$ cat src/rtl/fixed_multiplier.sv
// Iterative shift-add multiply-accumulate: Product = inQuotient * inDivisor + inRemainder, one multiplier bit per clock.
// Define FIXED_MULT_OVF_CHECK_EN to register Overflow at completion; otherwise Overflow is tied low.
module fixed_multiplier #(
  parameter int QW = 32,
  parameter int DW = 16
) (
  input  logic               clock,
  input  logic               reset_n,
  input  logic               start,
  input  logic [QW-1:0]      inQuotient,
  input  logic [DW-1:0]      inDivisor,
  input  logic [DW-1:0]      inRemainder,
  output logic               busy,
  output logic               done,
  output logic [QW+DW-1:0]   Product,
  output logic               Overflow
);

  localparam int PW = QW + DW;
  localparam int CW = $clog2(DW + 1);

  typedef enum logic [1:0] {
    S_IDLE,
    S_RUN,
    S_DONE
  } state_t;

  state_t          r_state;
  state_t          w_state_nxt;

  logic [PW-1:0]   r_mcand;
  logic [PW-1:0]   r_acc;
  logic [PW-1:0]   r_product;
  logic [DW-1:0]   r_mplier;
  logic [CW-1:0]   r_count;

  logic            w_accept;
  logic            w_last;
  logic [PW-1:0]   w_acc_nxt;

  // A start in RUN is dropped, not queued.
  assign w_accept  = start && (r_state != S_RUN);
  assign w_last    = (r_state == S_RUN) && (r_count == CW'(DW - 1));
  assign w_acc_nxt = r_mplier[0] ? (r_acc + r_mcand) : r_acc;

  always_ff @(posedge clock or negedge reset_n) begin
    if (!reset_n) begin
      r_state <= S_IDLE;
    end else begin
      r_state <= w_state_nxt;
    end
  end

  always_comb begin
    w_state_nxt = r_state;
    case (r_state)
      S_IDLE:  if (start)  w_state_nxt = S_RUN;
      S_RUN:   if (w_last) w_state_nxt = S_DONE;
      S_DONE:  if (start)  w_state_nxt = S_RUN;
      default: w_state_nxt = S_IDLE;
    endcase
  end

  always_ff @(posedge clock or negedge reset_n) begin
    if (!reset_n) begin
      r_mcand   <= '0;
      r_acc     <= '0;
      r_product <= '0;
      r_mplier  <= '0;
      r_count   <= '0;
    end else if (w_accept) begin
      r_mcand   <= PW'(inQuotient);
      r_mplier  <= inDivisor;
      r_acc     <= PW'(inRemainder);
      r_count   <= '0;
    end else if (r_state == S_RUN) begin
      r_acc     <= w_acc_nxt;
      r_mcand   <= r_mcand << 1;
      r_mplier  <= r_mplier >> 1;
      r_count   <= r_count + CW'(1);
      // Product only moves at completion so it holds the previous result while iterating.
      if (w_last) begin
        r_product <= w_acc_nxt;
      end
    end
  end

  assign busy    = (r_state == S_RUN);
  assign done    = (r_state == S_DONE);
  assign Product = r_product;

`ifdef FIXED_MULT_OVF_CHECK_EN
  logic r_ovf;

  always_ff @(posedge clock or negedge reset_n) begin
    if (!reset_n) begin
      r_ovf <= 1'b0;
    end else if (w_accept) begin
      r_ovf <= 1'b0;
    end else if (w_last) begin
      r_ovf <= |w_acc_nxt[PW-1:QW];
    end
  end

  assign Overflow = r_ovf;
`else
  assign Overflow = 1'b0;
`endif

endmodule

$ cat config.mk
export PLATFORM = ihp-sg13g2
export DESIGN_NAME = fixed_multiplier
export DESIGN_NICKNAME = d
export VERILOG_FILES = /design/src/rtl/fixed_multiplier.sv
export SDC_FILE = /design/constraint.sdc
export NUM_CORES = 1
export LEC_CHECK = 0
export ABC_CLOCK_PERIOD_IN_PS = 5500
export BUFFER_PORTS_ARGS = -buffer_cell sg13g2_buf_2
export CAP_MARGIN = 10
export CORE_MARGIN = 18
export CORE_UTILIZATION = 46
export CTS_CLUSTER_DIAMETER = 80
export DETAILED_ROUTE_END_ITERATION = 16
export GPL_TIMING_DRIVEN = 1
export PLACE_DENSITY = 0.72
export SLEW_MARGIN = 20
export SYNTH_ARGS = -nofsm -noshare
export SYNTH_HDL_FRONTEND = slang
export SYNTH_SLANG_ARGS = --single-unit
$ cat constraint.sdc
create_clock -name clock -period 5.5 [get_ports clock]
set_input_delay 0.55 -clock clock [delete_from_list [all_inputs] [get_ports clock]]
set_output_delay 0.55 -clock clock [all_outputs]
set_load 0.01 [all_outputs]
==> flow_summary.json, run 1 <==
{
  "run_status": "complete, but fails checks",
  "failed_checks": "fanout limit",
  "pins_over_their_fanout_limit": 1,
  "route.detailed.wl_per_inst_um": 25.6,
  "cts.reportedPaths.clkPinSlew_ns": 0.03,
  "shortest_period_the_worst_path_allows_ns": 2.73,
  "clkLatencyLatePin_ns": 0.38,
  "final_nets": 1657,
  "tritoncts": "built",
  "htree_num_levels": 5,
  "hold_path_class": "register to register",
  "p_per_area_nw_per_um2": 261,
  "syn-num-nets": 1510,
  "syn-mean-instance-area_sq_um": 14.4,
  "timing.critical_path.fanout_max": 8,
  "grt_pass1_vias": 9990,
  "place.gp.congestion": 0.509,
  "grt_setup_unrepaired": "false",
  "power.ir.vdd_worst_mv": 7.96,
  "max_cap_viol_count": 0,
  "timing.final.ws_setup_ns": 2.77,
  "tapCellCount": 0,
  "number_of_antenna_violations_at_the_first_check_in_global_routing": 0,
  "maximum_clock_path_buffer_count": 3,
  "grt_pass1_wl_mm": 64.1,
  "swShare_pct": 32.0,
  "static-leakage-power_nw": 1510,
  "postCtsHoldBufs": 0,
  "drt-pass1-iter-count": 4,
  "buffers_inserted_during_post_cts_setup_optimization": 0,
  "setup-tns-final_ns": 0,
  "finalCritPeriodShare_pct": 49.6,
  "via_per_inst": 6.31,
  "ys_seq_area_share_pct": 39.3,
  "remaining_drc_errors": 0,
  "antennaDiodeCount": 0,
  "initial_core_util_pct": 46.4,
  "synthesis.instances": 1443,
  "synthTopCellsByArea": "dfrbpq_1 (39%), o21ai_1 (9.0%), nand2_1 (7.6%), xnor2_1 (4.3%), a21oi_1 (3.9%)",
  "antenna_violating_nets_post_route": 0,
  "ys_seq_elements": 167,
  "combPwrFrac_pct": 33.1,
  "skew_ns": 0.0143,
  "setup_viol": 0,
  "std_cell_rows": 56,
  "wl_mm": 40.8,
  "dieHeight_um": 249,
  "grt_start_max_net_pins": 17,
  "worst_slew_pin_slew_ns": 0.485,
  "fmaxAchievable_mhz": 367,
  "synth.yosys.warnings": 1,
  "unique_masters_post_synth": 41,
  "num_vias": 10057,
  "slew_limit_headroom_pct": 80.6,
  "boundaryPins": 118,
  "layout-area-overhead-vs-synth_pct": 8.61,
  "buffer_ports.inserted": 116,
  "final_layout_size_suffix_gt1_share_pct": 11.6,
  "coreArea_sq_um": 44900,
  "cts_resized": 0,
  "power.share.sequential_pct": 45.3,
  "power_switching_mw": 1.89,
  "detailedRoute.firstIterationViolations": 544,
  "final_core_utilization_pct": 50.4,
  "p_int_mw": 4.02,
  "critPathLaunchType": "register",
  "grt_overflow_total": 0,
  "proportion_of_netlist_area_held_by_the_largest_area_contributor_pct": 39.3,
  "synth_largest_area_cell": "dfrbpq_1",
  "slew_violations": 0,
  "die_w_um": 249,
  "dp_worst_setup_slack_ns": 2.82,
  "grt.total_usage_pct": 8.62,
  "die_ar_sq_um": 61900,
  "critical_path_class": "register to register",
  "cp_data_arrival_time_ns": 2.99,
  "clkSinkCount": 167,
  "worst_ep_required_time_ns": 5.76,
  "pwr-share-clk_pct": 21.6,
  "ctsRootBufferMaster": "buf_8",
  "worst_setup_path_end_kind": "register",
  "detailed_place_hpwl_mm": 31.8,
  "syn-cell-area_sq_um": 20800,
  "timing_hold_violations_final": 0,
  "tritoncts.num_buffers": 49
}
## stage by stage
step	hold slack [ns]	power, mW	cells	cell area [sq um]
6_report	0.280	5.91	1595	22600
5_1_grt	0.288	6.25	1595	22600
4_1_cts	0.283	5.92	1595	22600
3_5_place_dp	0.273	4.63	1539	21100
3_3_place_gp	0.264	4.56	1539	21100
2_1_floorplan	0.260	4.31	1443	20800
## power groups by stage
stage / Combinational, mW / Clock [mW] / Sequential [mW]
6_report: 1.96 / 1.27 / 2.68
5_1_grt: 2.18 / 1.34 / 2.73
4_1_cts: 1.95 / 1.29 / 2.68
3_5_place_dp: 1.94 / 0 / 2.69
3_3_place_gp: 1.89 / 0 / 2.67
2_1_floorplan: 1.83 / 0 / 2.47
## cell usage after synthesis (all sizes together)
master,number
a21o,56
a21oi,91
a221oi,23
a22oi,13
and2,25
and3,12
and4,3
buf,157
dfrbpq,167
inv,42
mux2,22
nand2,222
nand2b,23
nand3,41
nand3b,17
nand4,16
nor2,90
nor2b,31
nor3,39
nor4,9
o21ai,207
or2,18
or3,5
or4,5
tielo,1
xnor2,61
xor2,47
## critical path, stage by stage (launching register included)
cell	delay, ns
dfrbpq_1	0.19
buf_1	0.15
a21o_1	0.14
a221oi_1	0.15
nor4_1	0.08
nand2b_1	0.05
nand4_1	0.26
o21ai_1	0.18
nand3_1	0.22
a221oi_1	0.41
a221oi_1	0.18
or3_1	0.20
mux2_2	0.17
a21o_1	0.12
a21o_1	0.11
## sequential cells by signal, indices dropped and copies added (netlist names)
| register | cells |
|---|---|
| Product | 48 |
| r_acc | 48 |
| r_count | 5 |
| r_mcand | 48 |
| r_mplier | 16 |
| r_state | 2 |
## layer usage
metal / routed length, um / part of all wire [%] / up-vias / GRT usage [%]
Metal3: 17900 / 44 / 216 / 13.5
Metal4: 1250 / 3.1 / 0 / 0.148
Metal5: 0 / 0 / - / 0
Metal2: 21700 / 53 / 4549 / 21.7
Metal1: - / - / 5292 / -
## final timing paths
| check | from | end | slack (ns) | cells past startpoint |
|---|---|---|---|---|
| max | r_acc[17]$_DFFE_PN0P_ | r_acc[43]$_DFFE_PN0P_ | 2.77 | 14 |
| min | Product[40]$_DFFE_PN0P_ | Product[40]$_DFFE_PN0P_ | 0.28 | 2 |
| max reg2reg | r_acc[17]$_DFFE_PN0P_ | r_acc[43]$_DFFE_PN0P_ | 2.77 | 14 |
| min reg2reg | Product[40]$_DFFE_PN0P_ | Product[40]$_DFFE_PN0P_ | 0.28 | 2 |
| max in group asynchronous | reset_n | Product[24]$_DFFE_PN0P_ | 3.73 | 7 |
| min in group asynchronous | reset_n | Product[19]$_DFFE_PN0P_ | 0.38 | 1 |
## logic make-up (layout without fill, tap and decap cells)
| group | Yosys count | count (layout) | share of synthesized area, % |
|---|---|---|---|
| compound gates | 390 | 390 | 18.7 |
| xor+xnor | 108 | 108 | 7.53 |
| buf+inv | 199 | 351 | 9.74 |
| flops | 167 | 167 | 39.3 |
| mux | 22 | 22 | 1.92 |
| other cells | 1 | 1 | 0.0348 |
| simple gates | 556 | 556 | 22.8 |
## layout make-up
cell class | instances | area, sq um
fillers | 2649 | 22300
clock inverters | 7 | 38.1
repair buffers | 253 | 2050
inverters | 42 | 234
multi-input cells | 1076 | 10600
clock buffers | 49 | 1500
flip-flops and latches | 167 | 8180
tie cells | 1 | 7.26
## layout by cell type, fill, tap and decap left out, drive strengths merged, types with 12 or more instances in the layout
cell / Yosys / routed
a21o: 56 / 56
a21oi: 91 / 91
a221oi: 23 / 23
a22oi: 13 / 13
and2: 25 / 25
and3: 12 / 12
buf: 157 / 302
dfrbpq: 167 / 167
inv: 42 / 49
mux2: 22 / 22
nand2: 222 / 222
nand2b: 23 / 23
nand3: 41 / 41
nand3b: 17 / 17
nand4: 16 / 16
nor2: 90 / 90
nor2b: 31 / 31
nor3: 39 / 39
o21ai: 207 / 207
or2: 18 / 18
xnor2: 61 / 61
xor2: 47 / 47
(Power assumes the default switching activity.)
==> run 2, diff against run 1 <==
Settings changed: ABC_CLOCK_PERIOD_IN_PS 5500 to 2750.
Clock period 5.5 ns to 2.75 ns, I/O delays scaled along.
==> flow_summary.json, run 2 (same netlist as run 1, synthesis figures left out) <==
{
  "rr_endpoint": "r_acc[47]$_DFFE_PN0P_",
  "worst_slew_pin_slew_ns": 0.550,
  "p_per_area_nw_per_um2": 523,
  "grt_pass1_wl_mm": 65.4,
  "critPathLaunchType": "register",
  "placedInstanceArea_sq_um": 21100,
  "tritoncts": "built",
  "postLayoutCellArea_sq_um": 22700,
  "worst_setup_path_end_kind": "register",
  "htree_num_levels": 5,
  "grt_overflow_total": 0,
  "timing_hold_violations_final": 0,
  "cts.reportedPaths.clkPinSlew_ns": 0.02,
  "slew_limit_headroom_pct": 78.1,
  "setup_viol": 0,
  "failed_checks": "fanout limit",
  "run_status": "complete, but fails checks",
  "number_of_antenna_violations_at_the_first_check_in_global_routing": 0,
  "die_w_um": 249,
  "holdPathEnd": "r_mplier[15]$_DFFE_PN0P_",
  "initial_core_util_pct": 46.4,
  "layout.cells.most_common_list": "nand2_1 (219), o21ai_1 (207), dfrbpq_1 (167)",
  "wl_metal4_mm": 1.06,
  "antennaDiodeCount": 0,
  "tapCellCount": 0,
  "antenna_violating_nets_post_route": 0,
  "pins_over_their_fanout_limit": 1,
  "most_common_cell_after_layout_fill_and_taps_aside": "nand2_1",
  "buffer_ports.inserted": 116,
  "detailedRoute.firstIterationViolations": 541,
  "power.ir.vdd_worst_mv": 13.3,
  "maximum_clock_path_buffer_count": 3,
  "max_cap_viol_count": 0,
  "shortest_period_the_worst_path_allows_ns": 2.51,
  "r2r_setup_slack_ns": 0.24,
  "critical_path_class": "register to register",
  "route.layer.metal2.wl_mm": 22.2,
  "ctsRootBufferMaster": "buf_8",
  "grt_pass1_vias": 10036,
  "tritoncts.num_buffers": 49,
  "cp_data_arrival_time_ns": 2.76,
  "layout-area-overhead-vs-synth_pct": 8.78,
  "hold_path_class": "primary input to register",
  "startpoint_of_the_worst_hold_path": "inDivisor[15]",
  "slew_violations": 0,
  "final_layout_size_suffix_gt1_share_pct": 11.8,
  "timing.critical_path.fanout_max": 7,
  "setup-tns-final_ns": 0,
  "wl_mm": 41.6,
  "final_nets": 1661,
  "skew_ns": 0.00881,
  "worst_hold_path.num_cells": 3,
  "drt-pass1-iter-count": 5,
  "grt_setup_unrepaired": "false",
  "finalCritPeriodShare_pct": 91.3,
  "dieHeight_um": 249,
  "coreArea_sq_um": 44900,
  "worst_ep_required_time_ns": 3.00,
  "die_ar_sq_um": 61900,
  "timing.rr.start": "r_acc[20]$_DFFE_PN0P_",
  "via_per_inst": 6.33,
  "boundaryPins": 118,
  "rr_worst_depth": 14,
  "clkLatencyLatePin_ns": 0.38,
  "remaining_drc_errors": 0,
  "detailed_place_hpwl_mm": 32.1,
  "fmaxAchievable_mhz": 398,
  "route.detailed.wl_per_inst_um": 26.0,
  "static-leakage-power_nw": 1510,
  "grt_start_max_net_pins": 17,
  "grt.total_usage_pct": 8.80,
  "place.gp.congestion": 0.510,
  "clkSinkCount": 167,
  "std_cell_rows": 56,
  "metal3_wirelength_mm": 18.3,
  "cts_resized": 0,
  "num_vias": 10122
}
## run 2: cell types whose count changed in the layout (fill, tap and decap cells not counted)
cell   previous run  this run
buf_1           137       138
buf_2           116       119
## run 2: worst max-delay path: stages, from the launching register on
cell and delay (ns):
dfrbpq_1 0.22, buf_1 0.16, a21o_1 0.15, a221oi_1 0.17, o21ai_1 0.09, a21o_1 0.12, a221oi_1 0.19, or3_1 0.15
nand3_1 0.16, a21oi_1 0.18, o21ai_1 0.13, a221oi_1 0.28, xnor2_1 0.15, mux2_1 0.19, nand2_2 0.03
## run 2: routing by layer
layer   share of wire (%)  GRT usage, %  vias to the layer above
Metal4                2.6        0.0141                        0
Metal3                 44          14.0                      201
Metal5                  0             0                        -
Metal1                  -             -                     5303
Metal2                 53          22.1                     4618
## run 2: per-stage QoR
stage / util [%] / cells / hold WS, ns / power, mW / setup slack, ns
global route: 50.5 / 1599 / 0.0703 / 12.5 / 0.0129
CTS: 50.4 / 1598 / 0.0690 / 11.9 / 0.145
detailed placement: 47.0 / 1542 / 0.271 / 9.26 / 0.152
finish: 50.5 / 1599 / 0.0962 / 11.9 / 0.240
global placement: 47.0 / 1542 / 0.265 / 9.15 / 0.213
floorplan: - / 1443 / 0.260 / 8.61 / 0.627
## run 2: power breakdown
part	internal [mW]	switching, mW	total, mW
Clock	1.73	0.833	2.57
Sequential	4.64	0.717	5.36
Combinational	1.66	2.27	3.93
## run 2: worst max path at each step
stage	slack [ns]	end	cells past startpoint	from
2_1_floorplan	0.63	r_acc[43]$_DFFE_PN0P_	16	r_acc[31]$_DFFE_PN0P_
3_3_place_gp	0.21	r_acc[43]$_DFFE_PN0P_	13	r_mcand[17]$_DFFE_PN0P_
3_5_place_dp	0.15	r_acc[43]$_DFFE_PN0P_	13	r_mcand[12]$_DFFE_PN0P_
4_1_cts	0.14	r_acc[43]$_DFFE_PN0P_	13	r_mcand[12]$_DFFE_PN0P_
5_1_grt	0.01	r_acc[47]$_DFFE_PN0P_	14	r_acc[20]$_DFFE_PN0P_
6_report	0.24	r_acc[47]$_DFFE_PN0P_	14	r_acc[20]$_DFFE_PN0P_
## run 2: timing repair
item,in CTS,in global routing
endpoints found under the setup margin,0,5
hold buffers,0,0
setup buffers,0,1
## run 2: final cells by class
cell class | count | area (sq um)
clock buffer | 49 | 1500
clock inverter | 7 | 38.1
fill | 2636 | 22300
inverter | 42 | 234
multi-input combinational | 1076 | 10600
sequential | 167 | 8180
tie | 1 | 7.26
timing repair buffer | 257 | 2080
==> run 3, diff against run 2 <==
Settings changed: CELL_PAD_IN_SITES_DETAIL_PLACEMENT from default to 1, CELL_PAD_IN_SITES_GLOBAL_PLACEMENT from default to 1, PLACE_DENSITY 0.72 to 0.87.
==> flow_summary.json, run 3 (same netlist as run 1, synthesis figures left out) <==
{
  "run_status": "complete, but fails checks",
  "failed_checks": "fanout limit",
  "timing_hold_violations_final": 0,
  "area_of_the_multi_input_gates_sq_um": 10600,
  "grt_start_max_net_pins": 17,
  "route.detailed.wl_per_inst_um": 28.9,
  "final_core_utilization_pct": 50.5,
  "layout-area-overhead-vs-synth_pct": 8.80,
  "via_per_inst": 6.56,
  "final-seq-area_sq_um": 8180,
  "dieHeight_um": 249,
  "wl_mm": 46.2,
  "gr-usage-metal4_pct": 0.162,
  "timing.critical_path.fanout_max": 7,
  "shortest_period_the_worst_path_allows_ns": 2.54,
  "worst_slew_pin_slew_ns": 0.721,
  "ctsRootBufferMaster": "buf_8",
  "final_layout_size_suffix_gt1_share_pct": 11.6,
  "global_route.peak_usage_layer": "Metal2",
  "layout.cells.most_common_list": "nand2_1 (219), o21ai_1 (207), dfrbpq_1 (167)",
  "p_per_area_nw_per_um2": 531,
  "antennaDiodeCount": 0,
  "slew_violations": 0,
  "grt_use_metal3_pct": 14.5,
  "detailed_place_hpwl_mm": 35.6,
  "slew_limit_headroom_pct": 71.2,
  "tritoncts.num_buffers": 49,
  "finalCritPeriodShare_pct": 92.3,
  "power.ir.vdd_worst_mv": 9.40,
  "critical_path_class": "register to register",
  "detailedRoute.firstIterationViolations": 460,
  "r2r_setup_slack_ns": 0.21,
  "grt_util_metal2_pct": 25.5,
  "clkSinkCount": 167,
  "clkLatencyLatePin_ns": 0.37,
  "postCtsHoldBufs": 0,
  "place.gp.congestion": 0.491,
  "cts.reportedPaths.clkPinSlew_ns": 0.03,
  "most_common_cell_after_layout_fill_and_taps_aside": "nand2_1",
  "cp_data_arrival_time_ns": 2.79,
  "number_of_antenna_violations_at_the_first_check_in_global_routing": 0,
  "fill_cells": 3184,
  "fmaxAchievable_mhz": 394,
  "initial_core_util_pct": 46.4,
  "tapCellCount": 0,
  "setup-tns-final_ns": 0,
  "die_ar_sq_um": 61900,
  "max_cap_viol_count": 0,
  "remaining_drc_errors": 0,
  "grt_overflow_total": 0,
  "setup_viol": 0,
  "static-leakage-power_nw": 1340,
  "antenna_violating_nets_post_route": 0,
  "grt.total_usage_pct": 9.74,
  "drt-pass1-iter-count": 4,
  "worst_ep_required_time_ns": 3.00,
  "tritoncts": "built",
  "worst_setup_path_end_kind": "register",
  "boundaryPins": 118,
  "grt_pass1_vias": 10607,
  "grt_pass1_wl_mm": 72.1,
  "critPathLaunchType": "register",
  "final_nets": 1662,
  "buffer_ports.inserted": 116,
  "maximum_clock_path_buffer_count": 3,
  "hold_path_class": "primary input to register",
  "pins_over_their_fanout_limit": 1,
  "num_vias": 10494,
  "skew_ns": 0.00637,
  "htree_num_levels": 5,
  "die_w_um": 249,
  "std_cell_rows": 56,
  "coreArea_sq_um": 44900
}
==> run 3: changes by cell type in the layout (fill, tap and decap cells not counted), sizes merged <==
| cell | delta |
|---|---|
| buf | +1 |
==> run 3: where the power goes <==
part | internal, mW | switching [mW]
Sequential | 4.64 | 0.754
Clock | 1.73 | 0.843
Combinational | 1.65 | 2.40
==> run 3: timing repair <==
action / 4_1_cts / 5_1_grt
resized for setup: 0 / 1
setup buffers: 0 / 2
endpoints found under the setup margin: 0 / 4
==> run 3: cell type report <==
type / instances / area share, %
repair buffers: 258 / 9.20
flip-flops and latches: 167 / 36.1
inverters: 42 / 1.03
clock buffers: 49 / 6.64
clock inverters: 7 / 0.168
tie cells: 1 / 0.0320
multi-input cells: 1076 / 46.8
==> run 3: worst paths after layout <==
check,cells past startpoint,start,to
setup / recovery,14,r_acc[2]$_DFFE_PN0P_,r_acc[43]$_DFFE_PN0P_
hold / removal,3,inDivisor[15],r_mplier[15]$_DFFE_PN0P_
setup reg to reg,14,r_acc[2]$_DFFE_PN0P_,r_acc[43]$_DFFE_PN0P_
hold reg to reg,2,Product[39]$_DFFE_PN0P_,Product[39]$_DFFE_PN0P_
max in group asynchronous,4,reset_n,r_mplier[0]$_DFFE_PN0P_
min in group asynchronous,2,reset_n,r_acc[21]$_DFFE_PN0P_
==> run 3: metal layers <==
metal / up-vias / routed length (um)
Metal5: - / 1
Metal4: 2 / 1470
Metal3: 235 / 19200
Metal2: 4946 / 25500
Metal1: 5311 / -
==> run 3: per-stage QoR <==
stage	area [sq um]	std cells	power [mW]	setup WS, ns	hold slack, ns
2_1_floorplan	20800	1443	8.61	0.627	0.260
3_3_place_gp	21100	1542	9.16	0.314	0.263
3_5_place_dp	21100	1542	9.38	0.222	0.274
4_1_cts	22600	1598	12.0	0.199	0.0577
5_1_grt	22700	1600	12.7	-0.00166	0.0608
6_report	22700	1600	12.0	0.211	0.0846
==> run 3: critical path, cell delays in order (launching register included) <==
cell      delay, ns
dfrbpq_1       0.24
a21o_1         0.16
a21oi_1        0.14
a21o_1         0.18
a21o_1         0.15
a21oi_2        0.11
o21ai_1        0.18
nand3_1        0.21
a221oi_1       0.19
buf_2          0.15
a221oi_1       0.09
or3_1          0.20
mux2_2         0.17
a21o_1         0.13
a21o_1         0.12
